==> src/rtl/pmod_da2_driver_pkg.sv <==
// Shared constants, FSM state type and the word-to-frame packing helper for the PMOD DA2 driver.
package pmod_da2_driver_pkg;

  localparam int DA2_FRAME_BITS = 16;
  localparam int DA2_DATA_BITS = 12;
  localparam logic [1:0] DA2_PD_NORMAL = 2'b00;
  localparam logic [DA2_DATA_BITS-1:0] DAC_FULL_SCALE = 12'hFFF;

  typedef enum logic [1:0] {
    ST_IDLE,
    ST_FRAME,
    ST_QUIET
  } da2_state_e;

  // Clamp anything above 12 bits to full scale and prepend the 4 control bits.
  function automatic logic [DA2_FRAME_BITS-1:0] da2_frame(input logic [15:0] word);
    logic [DA2_DATA_BITS-1:0] code;
    code = (|word[15:DA2_DATA_BITS]) ? DAC_FULL_SCALE : word[DA2_DATA_BITS-1:0];
    return {2'b00, DA2_PD_NORMAL, code};
  endfunction

endpackage

==> src/rtl/pmod_da2_driver_if.sv <==
// Upstream update strobe/data plus the DAC pin bundle of the PMOD DA2 driver.
interface pmod_da2_driver_if;
  logic        load;
  logic [15:0] data_a;
  logic [15:0] data_b;
  logic        sync_n;
  logic        sclk;
  logic        dina;
  logic        dinb;
  logic        busy;
  logic        done;

  modport master (
    output load, data_a, data_b,
    input  sync_n, sclk, dina, dinb, busy, done
  );

  modport slave (
    input  load, data_a, data_b,
    output sync_n, sclk, dina, dinb, busy, done
  );
endinterface

==> src/rtl/pmod_da2_driver_sclk_tick_gen.sv <==
// Half-period tick for SCLK: one-cycle pulse every CLK_DIV enabled cycles, count parked at 0 when disabled.
module sclk_tick_gen #(
  parameter int CLK_DIV = 4
) (
  input  logic clk,
  input  logic reset_b,
  input  logic en,
  output logic tick
);

  localparam int CW = (CLK_DIV > 1) ? $clog2(CLK_DIV) : 1;

  logic [CW-1:0] cnt;

  assign tick = en && (cnt == CW'(CLK_DIV - 1));

  always_ff @(posedge clk) begin
    if (!reset_b || !en) begin
      cnt <= '0;
    end else if (tick) begin
      cnt <= '0;
    end else begin
      cnt <= cnt + 1'b1;
    end
  end

endmodule

==> src/rtl/pmod_da2_driver.sv <==
// Serialises two clipped 12-bit words onto the PMOD DA2 shared SYNC/SCLK bus, with a one-deep pending buffer.
//   state    | meaning
//   ST_IDLE  | sync_n high, waiting for load or pending word
//   ST_FRAME | sync_n low, 16 SCLK periods shifting both channels
//   ST_QUIET | sync_n high for QUIET cycles before done
module pmod_da2_driver
  import pmod_da2_driver_pkg::*;
#(
  parameter int CLK_DIV = 4,
  parameter int QUIET   = 2
) (
  input logic               clk,
  input logic               reset_b,
  pmod_da2_driver_if.slave  bus
);

  localparam int QW = (QUIET > 1) ? $clog2(QUIET) : 1;

  da2_state_e state;
  da2_state_e state_nxt;

  logic                      tick;
  logic                      fall_tick;
  logic                      rise_tick;
  logic                      last_rise;
  logic                      start;
  logic                      sclk_q;
  logic                      done_q;
  logic [4:0]                fall_cnt;
  logic [QW-1:0]             quiet_cnt;
  logic [DA2_FRAME_BITS-1:0] shift_a;
  logic [DA2_FRAME_BITS-1:0] shift_b;
  logic                      pend_valid;
  logic [DA2_FRAME_BITS-1:0] pend_a;
  logic [DA2_FRAME_BITS-1:0] pend_b;

  sclk_tick_gen #(
    .CLK_DIV (CLK_DIV)
  ) u_tick (
    .clk     (clk),
    .reset_b (reset_b),
    .en      (state == ST_FRAME),
    .tick    (tick)
  );

  // SCLK idles high, so a tick with sclk high is always a falling edge.
  assign fall_tick = tick && sclk_q;
  assign rise_tick = tick && !sclk_q;
  assign last_rise = rise_tick && (fall_cnt == 5'(DA2_FRAME_BITS));
  assign start     = (state == ST_IDLE) && (bus.load || pend_valid);

  always_ff @(posedge clk) begin
    if (!reset_b) begin
      state <= ST_IDLE;
    end else begin
      state <= state_nxt;
    end
  end

  always_comb begin
    state_nxt = state;
    case (state)
      ST_IDLE:  if (start) state_nxt = ST_FRAME;
      ST_FRAME: if (last_rise) state_nxt = ST_QUIET;
      ST_QUIET: if (quiet_cnt == '0) state_nxt = ST_IDLE;
      default:  state_nxt = ST_IDLE;
    endcase
  end

  always_comb begin
    bus.sync_n = (state != ST_FRAME);
    bus.sclk   = sclk_q;
    bus.dina   = (state == ST_FRAME) && shift_a[DA2_FRAME_BITS-1];
    bus.dinb   = (state == ST_FRAME) && shift_b[DA2_FRAME_BITS-1];
    bus.busy   = (state != ST_IDLE);
    bus.done   = done_q;
  end

  always_ff @(posedge clk) begin
    if (!reset_b) begin
      sclk_q    <= 1'b1;
      done_q    <= 1'b0;
      fall_cnt  <= '0;
      quiet_cnt <= '0;
      shift_a   <= '0;
      shift_b   <= '0;
    end else begin
      done_q <= (state == ST_QUIET) && (quiet_cnt == '0);
      case (state)
        ST_IDLE: begin
          sclk_q   <= 1'b1;
          fall_cnt <= '0;
          // A fresh load beats an older pending word.
          if (start) begin
            shift_a <= bus.load ? da2_frame(bus.data_a) : pend_a;
            shift_b <= bus.load ? da2_frame(bus.data_b) : pend_b;
          end
        end
        ST_FRAME: begin
          if (tick) sclk_q <= ~sclk_q;
          if (fall_tick) fall_cnt <= fall_cnt + 5'd1;
          if (rise_tick) begin
            shift_a <= {shift_a[DA2_FRAME_BITS-2:0], 1'b0};
            shift_b <= {shift_b[DA2_FRAME_BITS-2:0], 1'b0};
          end
          if (last_rise) quiet_cnt <= QW'(QUIET - 1);
        end
        ST_QUIET: begin
          sclk_q <= 1'b1;
          if (quiet_cnt != '0) quiet_cnt <= quiet_cnt - 1'b1;
        end
        default: sclk_q <= 1'b1;
      endcase
    end
  end

  always_ff @(posedge clk) begin
    if (!reset_b) begin
      pend_valid <= 1'b0;
      pend_a     <= '0;
      pend_b     <= '0;
    end else if (bus.load && (state != ST_IDLE)) begin
      pend_valid <= 1'b1;
      pend_a     <= da2_frame(bus.data_a);
      pend_b     <= da2_frame(bus.data_b);
    end else if (start) begin
      pend_valid <= 1'b0;
    end
  end

endmodule

==> src/flat_wrapper.sv <==
// flat-port wrapper written by rule: the top's interface ports become plain ports
module pmod_da2_driver_flat import pmod_da2_driver_pkg::*;
#(
  parameter int CLK_DIV = 4,
  parameter int QUIET   = 2
)
  (clk, reset_b, bus_load, bus_data_a, bus_data_b, bus_sync_n, bus_sclk, bus_dina, bus_dinb, bus_busy, bus_done);
  pmod_da2_driver_if bus_i ();
  input logic clk;
  input logic reset_b;
  input wire logic [$bits(bus_i.load)-1:0] bus_load;
  input wire logic [$bits(bus_i.data_a)-1:0] bus_data_a;
  input wire logic [$bits(bus_i.data_b)-1:0] bus_data_b;
  output wire logic [$bits(bus_i.sync_n)-1:0] bus_sync_n;
  output wire logic [$bits(bus_i.sclk)-1:0] bus_sclk;
  output wire logic [$bits(bus_i.dina)-1:0] bus_dina;
  output wire logic [$bits(bus_i.dinb)-1:0] bus_dinb;
  output wire logic [$bits(bus_i.busy)-1:0] bus_busy;
  output wire logic [$bits(bus_i.done)-1:0] bus_done;
  assign bus_i.load = bus_load;
  assign bus_i.data_a = bus_data_a;
  assign bus_i.data_b = bus_data_b;
  assign bus_sync_n = bus_i.sync_n;
  assign bus_sclk = bus_i.sclk;
  assign bus_dina = bus_i.dina;
  assign bus_dinb = bus_i.dinb;
  assign bus_busy = bus_i.busy;
  assign bus_done = bus_i.done;
  pmod_da2_driver #(.CLK_DIV(CLK_DIV), .QUIET(QUIET)) u_core (.clk(clk), .reset_b(reset_b), .bus(bus_i));
endmodule
==> config.mk <==
export PLATFORM = ihp-sg13g2
export DESIGN_NAME = pmod_da2_driver_flat
export DESIGN_NICKNAME = d
export VERILOG_FILES = /design/src/rtl/pmod_da2_driver_pkg.sv /design/src/rtl/pmod_da2_driver_if.sv /design/src/rtl/pmod_da2_driver_sclk_tick_gen.sv /design/src/rtl/pmod_da2_driver.sv /design/src/flat_wrapper.sv
export SDC_FILE = /design/constraint.sdc
export NUM_CORES = 1
export LEC_CHECK = 0
export ABC_AREA = 0
export BUFFER_PORTS_ARGS = -buffer_cell sg13g2_buf_1
export CORE_MARGIN = 24
export CORE_UTILIZATION = 59
export CTS_CLUSTER_SIZE = 4
export DETAILED_ROUTE_END_ITERATION = 8
export PLACE_DENSITY = 0.8
export SYNTH_ARGS = -nofsm -noshare
export SYNTH_HDL_FRONTEND = slang
export SYNTH_SLANG_ARGS = --single-unit
==> constraint.sdc <==
create_clock -name clk -period 1.3 [get_ports clk]
set_input_delay 0.13 -clock clk [delete_from_list [all_inputs] [get_ports clk]]
set_output_delay 0.13 -clock clk [all_outputs]
set_load 0.05 [all_outputs]
# Word level (Yosys, flattened, before mapping)
# Cells that the tools add are included.
# totals
output_inout_bits	6
inputBits	35
regBits	69
wordCells	74
# op_classes
muxes	21
addsub	3
eq_ne	10
reduce_logical	27
n_bitwise	2
# op_table
operator	n
$mux W16	4
$pmux W16 S2	2
$mux W12	4
$ne A2 B1 Y1 const B	5
$pmux W5 S2	1
$logic_and A1 B1 Y1	9
$reduce_bool A2 Y1	4
$reduce_or A4 Y1	2
$mux W2	3
$pmux W2 S3	1
$reduce_and A2 Y1	3
$reduce_and A3 Y1	2
$add A5 B1 Y5 const B	1
$eq A5 B5 Y1 const B	1
$mux W5	1
$eq A2 B2 Y1 const B	2
$mux W1	4
$logic_not A1 Y1	3
$add A2 B1 Y2 const B	1
$eq A2 B1 Y1 const B	1
$logic_not A2 Y1	1
$logic_or A1 B1 Y1	2
$ne A2 B2 Y1 const B	1
$not A1 Y1	2
other kinds (3)	3

# Depth between registers and ports, before layout
# Gate-level depths: netlist of run 1.
# depth
ltp_word	6
mapped_depth	7
depth_no_buf	5

# By module
# From an unflattened synthesis of run 1, not the netlist that was laid out.
# unflattened
cells_unflattened	410
area_unflattened_um2	6422.9
# by_module_without_submodules
module	cells_per_inst	seq_area_each_um2	area_each_um2	instances
pmod_da2_driver	402	3282.2	6268.7	1
sclk_tick_gen	8	98.0	154.2	1

# Worst setup path after synthesis of run 1
# No wires, ideal clock.
# synth_timing
kind	register to register
from	register u_core.sclk_q, in the netlist u_core.bus.sclk
to	register u_core.shift_b[12]
synth_period_minus_slack_ps	1117
t_arrival_ps	996
path_slack_ps	183
path_stages_with_launch	7
required_ps	1178
n_path_buf	2
setup_time_ps	122
path_cell_list	dfrbpq_1 -> nand3b_1 -> a21oi_1 -> and2_1 -> buf_4 -> buf_8 -> mux2_1
# synth_via
elab_chain_cells	4
# synth_rtl
item	line	rtl
start, declared	pmod_da2_driver.sv:27	logic sclk_q;
start signal, assigned	pmod_da2_driver.sv:100	if (tick) sclk_q <= ~sclk_q;
$logic_not A1 Y1	pmod_da2_driver.sv:48	assign rise_tick = tick && !sclk_q;
$logic_and A1 B1 Y1	pmod_da2_driver.sv:48	
$ne A2 B1 Y1 (no source line)	n/a	
$reduce_and A3 Y1 (no source line)	n/a	
end signal, assigned	pmod_da2_driver.sv:96	shift_b <= bus.load ? da2_frame(bus.data_b) : pend_b;
end signal, assigned	pmod_da2_driver.sv:104	shift_b <= {shift_b[DA2_FRAME_BITS-2:0], 1'b0};
end, declared	pmod_da2_driver.sv:32	logic [DA2_FRAME_BITS-1:0] shift_b;
# Every way passes these cells.
# A chain may end at the register's enable or synchronous reset.

# Final worst setup path of run 1
# layout_timing
from	register u_core.state[0]
to	output port bus_dina
# layout_via
elab_chain_cells	2
# layout_rtl
item	line	rtl
start, declared	pmod_da2_driver.sv:19	da2_state_e state;
start signal, assigned	pmod_da2_driver.sv:56	state <= state_nxt;
$eq A2 B1 Y1	pmod_da2_driver.sv:73	bus.dina = (state == ST_FRAME) && shift_a[DA2_FRAME_BITS-1];
$logic_and A1 B1 Y1	pmod_da2_driver.sv:73	
end, declared	flat_wrapper.sv:16	output wire logic [$bits(bus_i.dina)-1:0] bus_dina;
# Every way passes these cells.

==> flow_metrics.py, run 1 <==
metrics = {
    "floorplan": {
        "die_x_um": 155,
        "ioPinCount": 41,
        "rows": 27,
        "dieArea_um2": 24200,
        "initial_core_util_pct": 62.3,
        "taps": 0,
        "die_h_um": 155,
        "core_um2": 10900,
    },
    "setup_path": {
        "required_ns": 1.17,
        "critPathMaxFanout": 8,
        "rr_worst_depth": 6,
        "worstSetupEndpoint": "bus_dina",
        "worstReg2RegStart": "u_core.state[0]",
        "r2r_end": "u_core.shift_b[8]",
        "setup.worst_path.start": "u_core.state[0]",
        "crit_path_start_kind": "flop",
        "worstSetupPathType": "reg2out",
        "endpoint_kind": "output port",
        "cp_data_arrival_time_ns": 1.09,
        "r2r_slack_ns": 0.14,
    },
    "sta": {
        "tns_ns": 0,
        "setup_viol": 0,
        "worstMarginPinSlew_ns": 0.275,
        "fin_skew_ns": 0.00288,
        "slew_headroom_pct": 89.0,
        "drv_slew": 0,
        "post-route-min-period_ns": 1.22,
        "rsz0062_at_grt": "false",
        "setup_ws_ns": 0.0842,
        "period_share_pct": 93.5,
        "drv_fanout": 1,
        "fmax_mhz": 822,
        "finalHoldViolations": 0,
    },
    "final_layout": {
        "drive_gt1_share_pct": 7.31,
        "fill_cells": 488,
        "antenna_cells": 0,
        "fin_util_pct": 76.9,
        "syn_to_final_growth_pct": 23.4,
        "multi_input_area_um2": 2940,
        "regArea_um2": 3380,
        "instances_no_fill": 588,
        "fin_nets": 614,
    },
    "placement": {
        "port-buffer-count": 40,
        "dpl.cell_count": 542,
        "post-place-ws_ns": 0.121,
        "gp_congestion": 0.493,
        "place_hpwl_um": 9340,
    },
    "power_and_ir_drop": {
        "p_leak_nw": 203,
        "pwr_density_cell_nw_per_um2": 627,
        "peakVddDrop_mv": 7.11,
    },
    "flow_run": {
        "drv_cap": 0,
    },
    "logic_synthesis": {
        "syn_area_per_cell_um2": 16.4,
        "yosys_warnings": 1,
        "synth.top_cell.area_share_pct": 49.6,
        "yosysTopAreaCell": "dfrbpq_1",
        "synth.area.top_cells": "dfrbpq_1, nor2_1, a221oi_1",
        "netlist_instances": 416,
        "ys.flop_type": "dfrbpq_1",
        "ys_seq_elements": 69,
        "synth-seq-area-share_pct": 49.6,
        "synth_commonest_cells": "nor2_1, dfrbpq_1, o21ai_1, a22oi_1",
        "synth.most_common_cell": "nor2_1",
        "yosysUniqueCellTypes": 32,
        "syn-cell-area_um2": 6810,
    },
    "clock_network": {
        "numCtsBuffers": 17,
        "post-cts-setup-buffer-count": 0,
        "cts_tree": "done",
        "clk_pin_slew_ns": 0.03,
        "cts_root_buf": "buf_4",
        "cts_buffer_depth": 2,
        "clock_sinks": 69,
        "h-tree-depth": 4,
        "clk_latency_ns": 0.33,
    },
    "detailed_routing": {
        "vias_per_cell": 5.63,
        "wl_per_cell_um": 21.3,
        "drtPass1Iterations": 4,
        "remaining_drc_errors": 0,
        "drt_iter0_markers": 220,
        "ant_nets": 0,
        "routed_wl_um": 12500,
        "vias": 3310,
    },
    "global_route": {
        "grt_pass1_wl_um": 20500,
        "grt_antenna_before_repair": 0,
        "grtUsagemetal4_pct": 0.455,
        "grt.metal2_usage_pct": 19.0,
        "grtUsagemetal3_pct": 11.2,
        "busiest_layer": "Metal2",
        "overflow": 0,
        "grt_max_degree": 17,
        "grt_pass1_vias": 3415,
        "grt.total_usage_pct": 7.42,
    },
    "run_status": {
        "status": "complete, but fails checks",
        "violations": "max-fanout violations",
    },
    "hold_path": {
        "hp-class": "in2reg",
    },
}
where the power goes:
group / switching, mW / internal (mW)
combinational: 0.330 / 0.256
sequential: 0.0595 / 3.08
clock: 0.590 / 0.951
total: 0.979 / 4.29
layout make-up:
| type | instances | share of cell area, % |
|---|---|---|
| Tie cell | 69 | 5.96 |
| Clock inverter | 11 | 0.712 |
| Multi-Input combinational cell | 302 | 34.9 |
| Clock buffer | 17 | 4.66 |
| Inverter | 6 | 0.410 |
| Sequential cell | 69 | 40.2 |
| Timing Repair Buffer | 114 | 13.1 |
cells in the final DEF (no fill, tap or decap), drive strengths merged:
master and n:
xnor2 1, nand2 8, nor2b 2, and2 19, nor2 126, or3 1, dlygate4sd3 18, nand3b 23
and4 1, o21ai 27, dfrbpq 69, a21oi 9, nand4 1, tiehi 69, and3 2, a22oi 24
or2 4, a21o 2, buf 113, nand2b 4, inv 17, a221oi 23, mux2 12, nand3 7
nor4 4, nor3 2
registers in the layout (all words and copies together) (netlist names):
name	count
u_core.u_tick.cnt	2
u_core.state	2
u_core.bus.sclk	1
u_core.pend_b	12
u_core.shift_b	16
u_core.shift_a	16
u_core.pend_a	12
u_core.bus.done	1
u_core.pend_valid	1
u_core.quiet_cnt	1
u_core.fall_cnt	5
per-stage QoR:
| stage | hold slack [ns] | cell area, um^2 | power, mW |
|---|---|---|---|
| 2_1_floorplan | 0.249 | 7300 | 3.56 |
| 3_3_place_gp | 0.280 | 7640 | 3.69 |
| 3_5_place_dp | 0.283 | 7640 | 3.70 |
| 4_1_cts | 0.00313 | 8390 | 5.28 |
| 5_1_grt | 0.0122 | 8400 | 5.46 |
| 6_report | 0.0125 | 8400 | 5.27 |
critical path, stage by stage, from the launching register on:
cell	delay (ns)
dfrbpq_2	0.21
nor2b_2	0.15
buf_8	0.11
buf_8	0.08
and2_1	0.09
buf_4	0.12
metal layers:
layer	up-vias	share of wire, %	wire length (um)
Metal1	1760	-	-
Metal2	1462	54	6790
Metal3	88	41	5200
Metal4	0	4.4	556
Metal5	-	0	0
logic make-up after synthesis:
group | after synthesis | share of synthesized area (%)
and+or+nand+nor | 204 | 25.8
xor gates and xnor gates | 1 | 0.213
AOI/OAI and AO/OA | 85 | 13.9
muxes | 12 | 3.20
DFF | 69 | 49.6
buffers and inverters | 44 | 7.14
other | 1 | 0.107
timing repair:
item	CTS	global route
hold endpoints to repair	18	0
resized for setup	2	4
setup endpoints to repair	2	8
hold buffers	18	0
worst min-delay path by stage:
stage | start | endpoint | slack (ns) | depth (start not counted)
floorplan | bus_data_a[1] | u_core.pend_a[1] | 0.25 | 2
global placement | u_core.quiet_cnt | u_core.bus.done | 0.28 | 1
detailed placement | u_core.quiet_cnt | u_core.bus.done | 0.28 | 1
CTS | bus_data_b[1] | u_core.pend_b[1] | 0.003 | 3
global route | bus_data_b[1] | u_core.pend_b[1] | 0.01 | 3
finish | bus_data_b[1] | u_core.pend_b[1] | 0.01 | 3
No activity file was read; power rests on OpenSTA's default activity.
==> run 2: changes to the inputs <==
- CORE_UTILIZATION: 59 -> 63
- PLACE_DENSITY: 0.8 -> 0.85
- clock period: 1.3 -> 1.4 ns (I/O delays scaled with it)
==> run 2 against run 1 <==
  * The flow still finishes with violations (max-fanout violations)
  * Clock-buffer cell count is the same
  * Setup slack gained 0.040 ns
  * Sequential cell count is the same
  * Wire length grew 4.8%
  * Utilization grew 4.3 points
  * Sequential share of layout area grew 0.60 points
  * Non-clock buffer count shrank 4
  * First-iteration DRC count grew 48%
  * Critical endpoint unchanged
  * Largest cell class unchanged
  * Largest power group unchanged
==> flow_metrics.py, run 2 (synthesized netlist as in run 1, its figures left out) <==
metrics = {
    "run_status": {
        "status": "complete, but fails checks",
        "violations": "max-fanout violations",
    },
    "global_route": {
        "grt.total_usage_pct": 7.95,
        "grt_pass1_wl_um": 21300,
        "overflow": 0,
        "grtUsagemetal3_pct": 11.2,
        "grtUsagemetal4_pct": 0.522,
        "grt_max_degree": 17,
        "grt_antenna_before_repair": 0,
        "busiest_layer": "Metal2",
        "grt.metal2_usage_pct": 21.3,
        "grt_pass1_vias": 3456,
    },
    "setup_path": {
        "critPathMaxFanout": 7,
        "endpoint_kind": "output port",
        "required_ns": 1.26,
        "setup.worst_path.start": "u_core.state[0]",
        "rr_worst_depth": 5,
        "crit_path_start_kind": "flop",
        "cpMaxStageDelayCell": "dfrbpq_1",
        "cp_slowest_stage_delay_ns": 0.21,
        "r2r_end": "u_core.shift_a[8]",
        "cp_data_arrival_time_ns": 1.14,
        "r2r_slack_ns": 0.21,
        "crit_cells": 4,
        "critical_path.most_common_cell": "buf_2",
        "worstSetupPathType": "reg2out",
        "cp_num_buf_inv": 2,
        "cpLargestDelayFamily": "simple AND/OR/NAND/NOR gates",
        "worstSetupEndpoint": "bus_dina",
        "worstReg2RegStart": "u_core.state[0]",
        "crit_chain": "nor2b_2, buf_2, and2_1, buf_2",
    },
    "sta": {
        "drv_slew": 0,
        "slew_headroom_pct": 87.8,
        "fin_skew_ns": 0.00602,
        "finalHoldViolations": 0,
        "period_share_pct": 91.1,
        "rsz0062_at_grt": "false",
        "tns_ns": 0,
        "hold_slack_ns": 0.0175,
        "setup_viol": 0,
        "post-route-min-period_ns": 1.28,
        "drv_fanout": 1,
        "worstMarginPinSlew_ns": 0.305,
        "fmax_mhz": 784,
    },
    "detailed_routing": {
        "remaining_drc_errors": 0,
        "wl_per_cell_um": 22.5,
        "ant_nets": 0,
        "wl_metal3_um": 5210,
        "vias_per_cell": 5.92,
        "wl_metal4_um": 810,
        "vias": 3457,
        "drtPass1Iterations": 4,
        "metal2Wirelength_um": 7130,
        "drt_iter0_markers": 325,
        "routed_wl_um": 13200,
    },
    "hold_path": {
        "hp-class": "in2reg",
    },
    "clock_network": {
        "post-cts-setup-buffer-count": 0,
        "clk_pin_slew_ns": 0.03,
        "numCtsBuffers": 17,
        "clk_latency_ns": 0.34,
        "cts_root_buf": "buf_4",
        "cts_tree": "done",
        "clock_sinks": 69,
        "h-tree-depth": 4,
        "cts_buffer_depth": 2,
    },
    "floorplan": {
        "ioPinCount": 41,
        "rows": 26,
        "die_h_um": 152,
        "core_um2": 10200,
        "initial_core_util_pct": 66.8,
        "taps": 0,
        "die_x_um": 152,
        "dieArea_um2": 23100,
    },
    "placement": {
        "placed_area_um2": 7580,
        "place_hpwl_um": 9730,
        "gp_congestion": 0.512,
        "port-buffer-count": 40,
    },
    "final_layout": {
        "reg.largest.list": "u_core.shift_a (16), u_core.shift_b (16)",
        "drive_gt1_share_pct": 5.82,
        "antenna_cells": 0,
        "final_common_cell": "nor2_1",
        "fill_cells": 385,
        "layout_common_cells": "nor2_1, buf_1, dfrbpq_1, tiehi, o21ai_1",
        "fin_nets": 610,
        "syn_to_final_growth_pct": 21.6,
        "stdcell_area_um2": 8280,
    },
    "flow_run": {
        "drv_cap": 0,
    },
    "power_and_ir_drop": {
        "p_leak_nw": 172,
        "peakVddDrop_mv": 7.65,
        "pwr_density_cell_nw_per_um2": 593,
    },
}
-- run 2: layout make-up --
type / count / area [um^2] / area share [%]
flip-flops and latches: 69 / 3380 / 40.8
inverters: 6 / 34.5 / 0.416
multi-input cells: 302 / 2940 / 35.5
repair buffers: 110 / 974 / 11.8
tie cells: 69 / 501 / 6.05
clock buffers: 17 / 392 / 4.73
clock inverters: 11 / 59.9 / 0.723
-- run 2: worst min path at each step --
| stage | from | slack, ns | cells after the start | endpoint |
|---|---|---|---|---|
| 3_3_place_gp | u_core.shift_b[0] | 0.29 | 2 | u_core.shift_b[0] |
| 2_1_floorplan | u_core.quiet_cnt | 0.25 | 1 | u_core.bus.done |
| 3_5_place_dp | u_core.shift_b[0] | 0.29 | 2 | u_core.shift_b[0] |
| 4_1_cts | bus_data_b[11] | 0.001 | 3 | u_core.pend_b[11] |
| 5_1_grt | bus_data_b[6] | 0.009 | 3 | u_core.pend_b[6] |
| 6_report | bus_data_a[3] | 0.02 | 3 | u_core.pend_a[3] |
-- run 2: worst reg2reg max path, stage delays in order, from the launching register on --
cell	delay (ns)
dfrbpq_1	0.21
nor2b_2	0.19
inv_2	0.08
or2_1	0.20
buf_1	0.18
a221oi_1	0.18
-- run 2: per-layer routing --
metal / part of all wire (%) / up-vias
Metal1: - / 1754
Metal2: 54 / 1561
Metal3: 40 / 142
Metal4: 6.2 / 0
Metal5: 0 / -
-- run 2: report_power, final --
group | total, mW | internal [mW] | switching [mW]
Sequential | 2.92 | 2.86 | 0.0587
Combinational | 0.539 | 0.222 | 0.317
Clock | 1.45 | 0.884 | 0.566
Total | 4.91 | 3.96 | 0.941
-- run 2: repair_timing --
item | CTS | global route
resized for setup | 0 | 3
hold buffers | 13 | 2
hold endpoints to repair | 13 | 2
setup endpoints to repair | 0 | 2
-- run 2: through the flow --
stage / util [%] / setup slack, ns / power [mW] / instances
3_3_place_gp: 74.3 / 0.248 / 3.41 / 541
6_report: 81.2 / 0.124 / 4.91 / 584
2_1_floorplan: - / 0.283 / 3.30 / 484
4_1_cts: 80.9 / 0.00859 / 4.90 / 582
5_1_grt: 81.2 / 0.0403 / 5.08 / 584
3_5_place_dp: 74.3 / 0.206 / 3.43 / 541
==> run 3: changes to the inputs <==
- SYNTH_HIERARCHICAL: default -> 1
==> run 3 against run 2 <==
  * The flow still finishes with violations (max-fanout violations)
  * Power decreased by 5.5%
  * Die area decreased by 3.9%
  * Sequential share of layout area increased by 1.9 points
  * Via count decreased by 3.6%
  * Setup slack got worse by 0.020 ns
  * Clock power about the same
  * Utilization decreased by 1.4 points
  * Clock skew decreased by 0.0033 ns
  * Sequential power decreased by 3%
  * Clock-buffer cell count unchanged
  * Maximum frequency decreased by 1.5%
  * Synthesized cell count decreased by 1.4%
  * Largest cell class unchanged
  * Highest routed layer unchanged
==> flow_metrics.py, run 3 <==
metrics = {
    "sta": {
        "drv_slew": 0,
        "fmax_mhz": 772,
        "setup_ws_ns": 0.104,
        "fin_skew_ns": 0.00268,
        "slew_headroom_pct": 88.0,
        "tns_ns": 0,
        "drv_fanout": 1,
        "setup_viol": 0,
        "post-route-min-period_ns": 1.30,
        "worstMarginPinSlew_ns": 0.301,
        "rsz0062_at_grt": "false",
        "finalHoldViolations": 0,
        "period_share_pct": 92.6,
        "hold_slack_ns": 0.0147,
    },
    "power_and_ir_drop": {
        "switchingPower_uw": 817,
        "power_mw": 4.63,
        "pwr-share-seq_pct": 61.3,
        "swShare_pct": 17.6,
        "pwr_density_cell_nw_per_um2": 586,
        "clkPwrFrac_pct": 31.0,
        "power.share.combinational_pct": 7.8,
        "intPower_mw": 3.82,
        "p_leak_nw": 176,
        "peakVddDrop_mv": 10.1,
    },
    "run_status": {
        "status": "complete, but fails checks",
        "violations": "max-fanout violations",
    },
    "final_layout": {
        "final_common_cell": "nor2_1",
        "reg.largest.list": "u_core/shift_a (16), u_core/shift_b (16)",
        "fin_nets": 600,
        "antenna_cells": 0,
        "layout_common_cells": "nor2_1, buf_1, dfrbpq_1, tiehi, o21ai_1",
        "drive_gt1_share_pct": 5.92,
        "instances_no_fill": 574,
        "syn_to_final_growth_pct": 23.2,
    },
    "floorplan": {
        "taps": 0,
        "rows": 26,
        "ioPinCount": 41,
        "die_x_um": 149,
        "core_um2": 9910,
        "initial_core_util_pct": 64.8,
        "dieArea_um2": 22200,
        "die_h_um": 149,
    },
    "placement": {
        "gp_congestion": 0.499,
        "port-buffer-count": 40,
        "dpl.cell_count": 531,
        "place_hpwl_um": 8860,
        "post-place-ws_ns": 0.000721,
    },
    "clock_network": {
        "cts_root_buf": "buf_4",
        "clock_sinks": 69,
        "cts_buffer_depth": 2,
        "numCtsBuffers": 17,
        "cts_tree": "done",
        "h-tree-depth": 4,
        "clk_pin_slew_ns": 0.03,
        "clk_latency_ns": 0.33,
    },
    "logic_synthesis": {
        "netlist_instances": 410,
        "syn_area_per_cell_um2": 15.7,
        "synth_commonest_cells": "nor2_1, dfrbpq_1, o21ai_1, a21oi_1, inv_1",
        "synth.most_common_cell": "nor2_1",
        "synth-seq-area-share_pct": 52.6,
        "synth.area.top_cells": "dfrbpq_1, nor2_1, o21ai_1",
        "yosysTopAreaCell": "dfrbpq_1",
        "ys_seq_elements": 69,
        "synth.top_cell.area_share_pct": 52.6,
        "yosysUniqueCellTypes": 28,
        "ys.flop_type": "dfrbpq_1",
        "yosys_warnings": 5,
        "syn-cell-area_um2": 6420,
    },
    "detailed_routing": {
        "wl_metal4_um": 531,
        "drtPass1Iterations": 4,
        "ant_nets": 0,
        "vias": 3334,
        "metal2Wirelength_um": 6560,
        "highest_layer": "Metal4",
        "wl_metal3_um": 5040,
        "routed_wl_um": 12100,
        "remaining_drc_errors": 0,
        "drt_iter0_markers": 324,
        "wl_per_cell_um": 21.1,
        "vias_per_cell": 5.81,
    },
    "setup_path": {
        "crit_path_start_kind": "flop",
        "worstSetupPathType": "reg2out",
        "cp_data_arrival_time_ns": 1.16,
        "endpoint_kind": "output port",
        "required_ns": 1.26,
        "critPathMaxFanout": 8,
    },
    "flow_run": {
        "drv_cap": 0,
    },
    "global_route": {
        "grt_max_degree": 17,
        "grt.total_usage_pct": 7.96,
        "grt_pass1_vias": 3268,
        "overflow": 0,
        "grt_pass1_wl_um": 20000,
        "grt_antenna_before_repair": 0,
    },
    "hold_path": {
        "hp-class": "in2reg",
    },
}
## run 3: repair_timing
| action | in CTS | in global routing |
|---|---|---|
| resized for setup | 6 | 8 |
| pin swaps | 0 | 2 |
| endpoints found under the hold margin | 9 | 4 |
| setup buffers | 0 | 2 |
| hold buffers | 9 | 4 |
| setup endpoints to repair | 8 | 29 |
## run 3: final cells by class
class / count / area, um^2
multi-input cells: 278 / 2520
inverters: 29 / 161
flip-flops and latches: 69 / 3380
clock inverters: 11 / 59.9
tie cells: 69 / 501
repair buffers: 101 / 902
fillers: 394 / 1990
clock buffers: 17 / 392
## run 3: metrics by stage
stage | cell area, um^2 | util (%)
finish | 7910 | 79.9
global route | 7910 | 79.9
CTS | 7790 | 78.6
detailed placement | 7180 | 72.5
global placement | 7180 | 72.5
floorplan | 6970 | -
## run 3: routing by layer
| metal | GRT usage (%) | vias up |
|---|---|---|
| Metal5 | 0 | - |
| Metal4 | 0.0210 | 0 |
| Metal3 | 11.6 | 119 |
| Metal2 | 21.4 | 1510 |
| Metal1 | - | 1705 |
## run 3: kinds of logic after synthesis
kind of cell / Yosys count / share of synthesized area, %
mux: 1 / 0.282
other cells: 2 / 0.226
xor+xnor: 2 / 0.452
simple gates: 158 / 19.8
flops: 69 / 52.6
compound gates: 117 / 18.5
buf+inv: 61 / 8.11
## run 3: worst paths after layout
path	startpoint	to	slack [ns]	depth (start not counted)
max	u_core/state[1]	bus_dinb	0.10	6
min	bus_data_a[3]	u_core/pend_a[3]	0.01	3
max reg2reg	u_core/state[1]	u_core/shift_b[13]	0.11	8
min reg2reg	u_core/quiet_cnt	u_core/bus.done	0.28	1
## run 3: power by group through the flow
| stage | sequential, mW | combinational (mW) | clock [mW] |
|---|---|---|---|
| after floorplan | 2.85 | 0.255 | 0 |
| after global placement | 2.86 | 0.300 | 0 |
| after detailed placement | 2.86 | 0.313 | 0 |
| after CTS | 2.84 | 0.336 | 1.46 |
| after global routing | 2.85 | 0.408 | 1.55 |
| final | 2.84 | 0.360 | 1.44 |
## run 3: critical path, cell delays in order, from the launching register on
cell and delay, ns:
dfrbpq_1 0.18, nand2b_2 0.13, inv_2 0.04, buf_2 0.14, buf_8 0.11, and2_1 0.08
buf_2 0.14
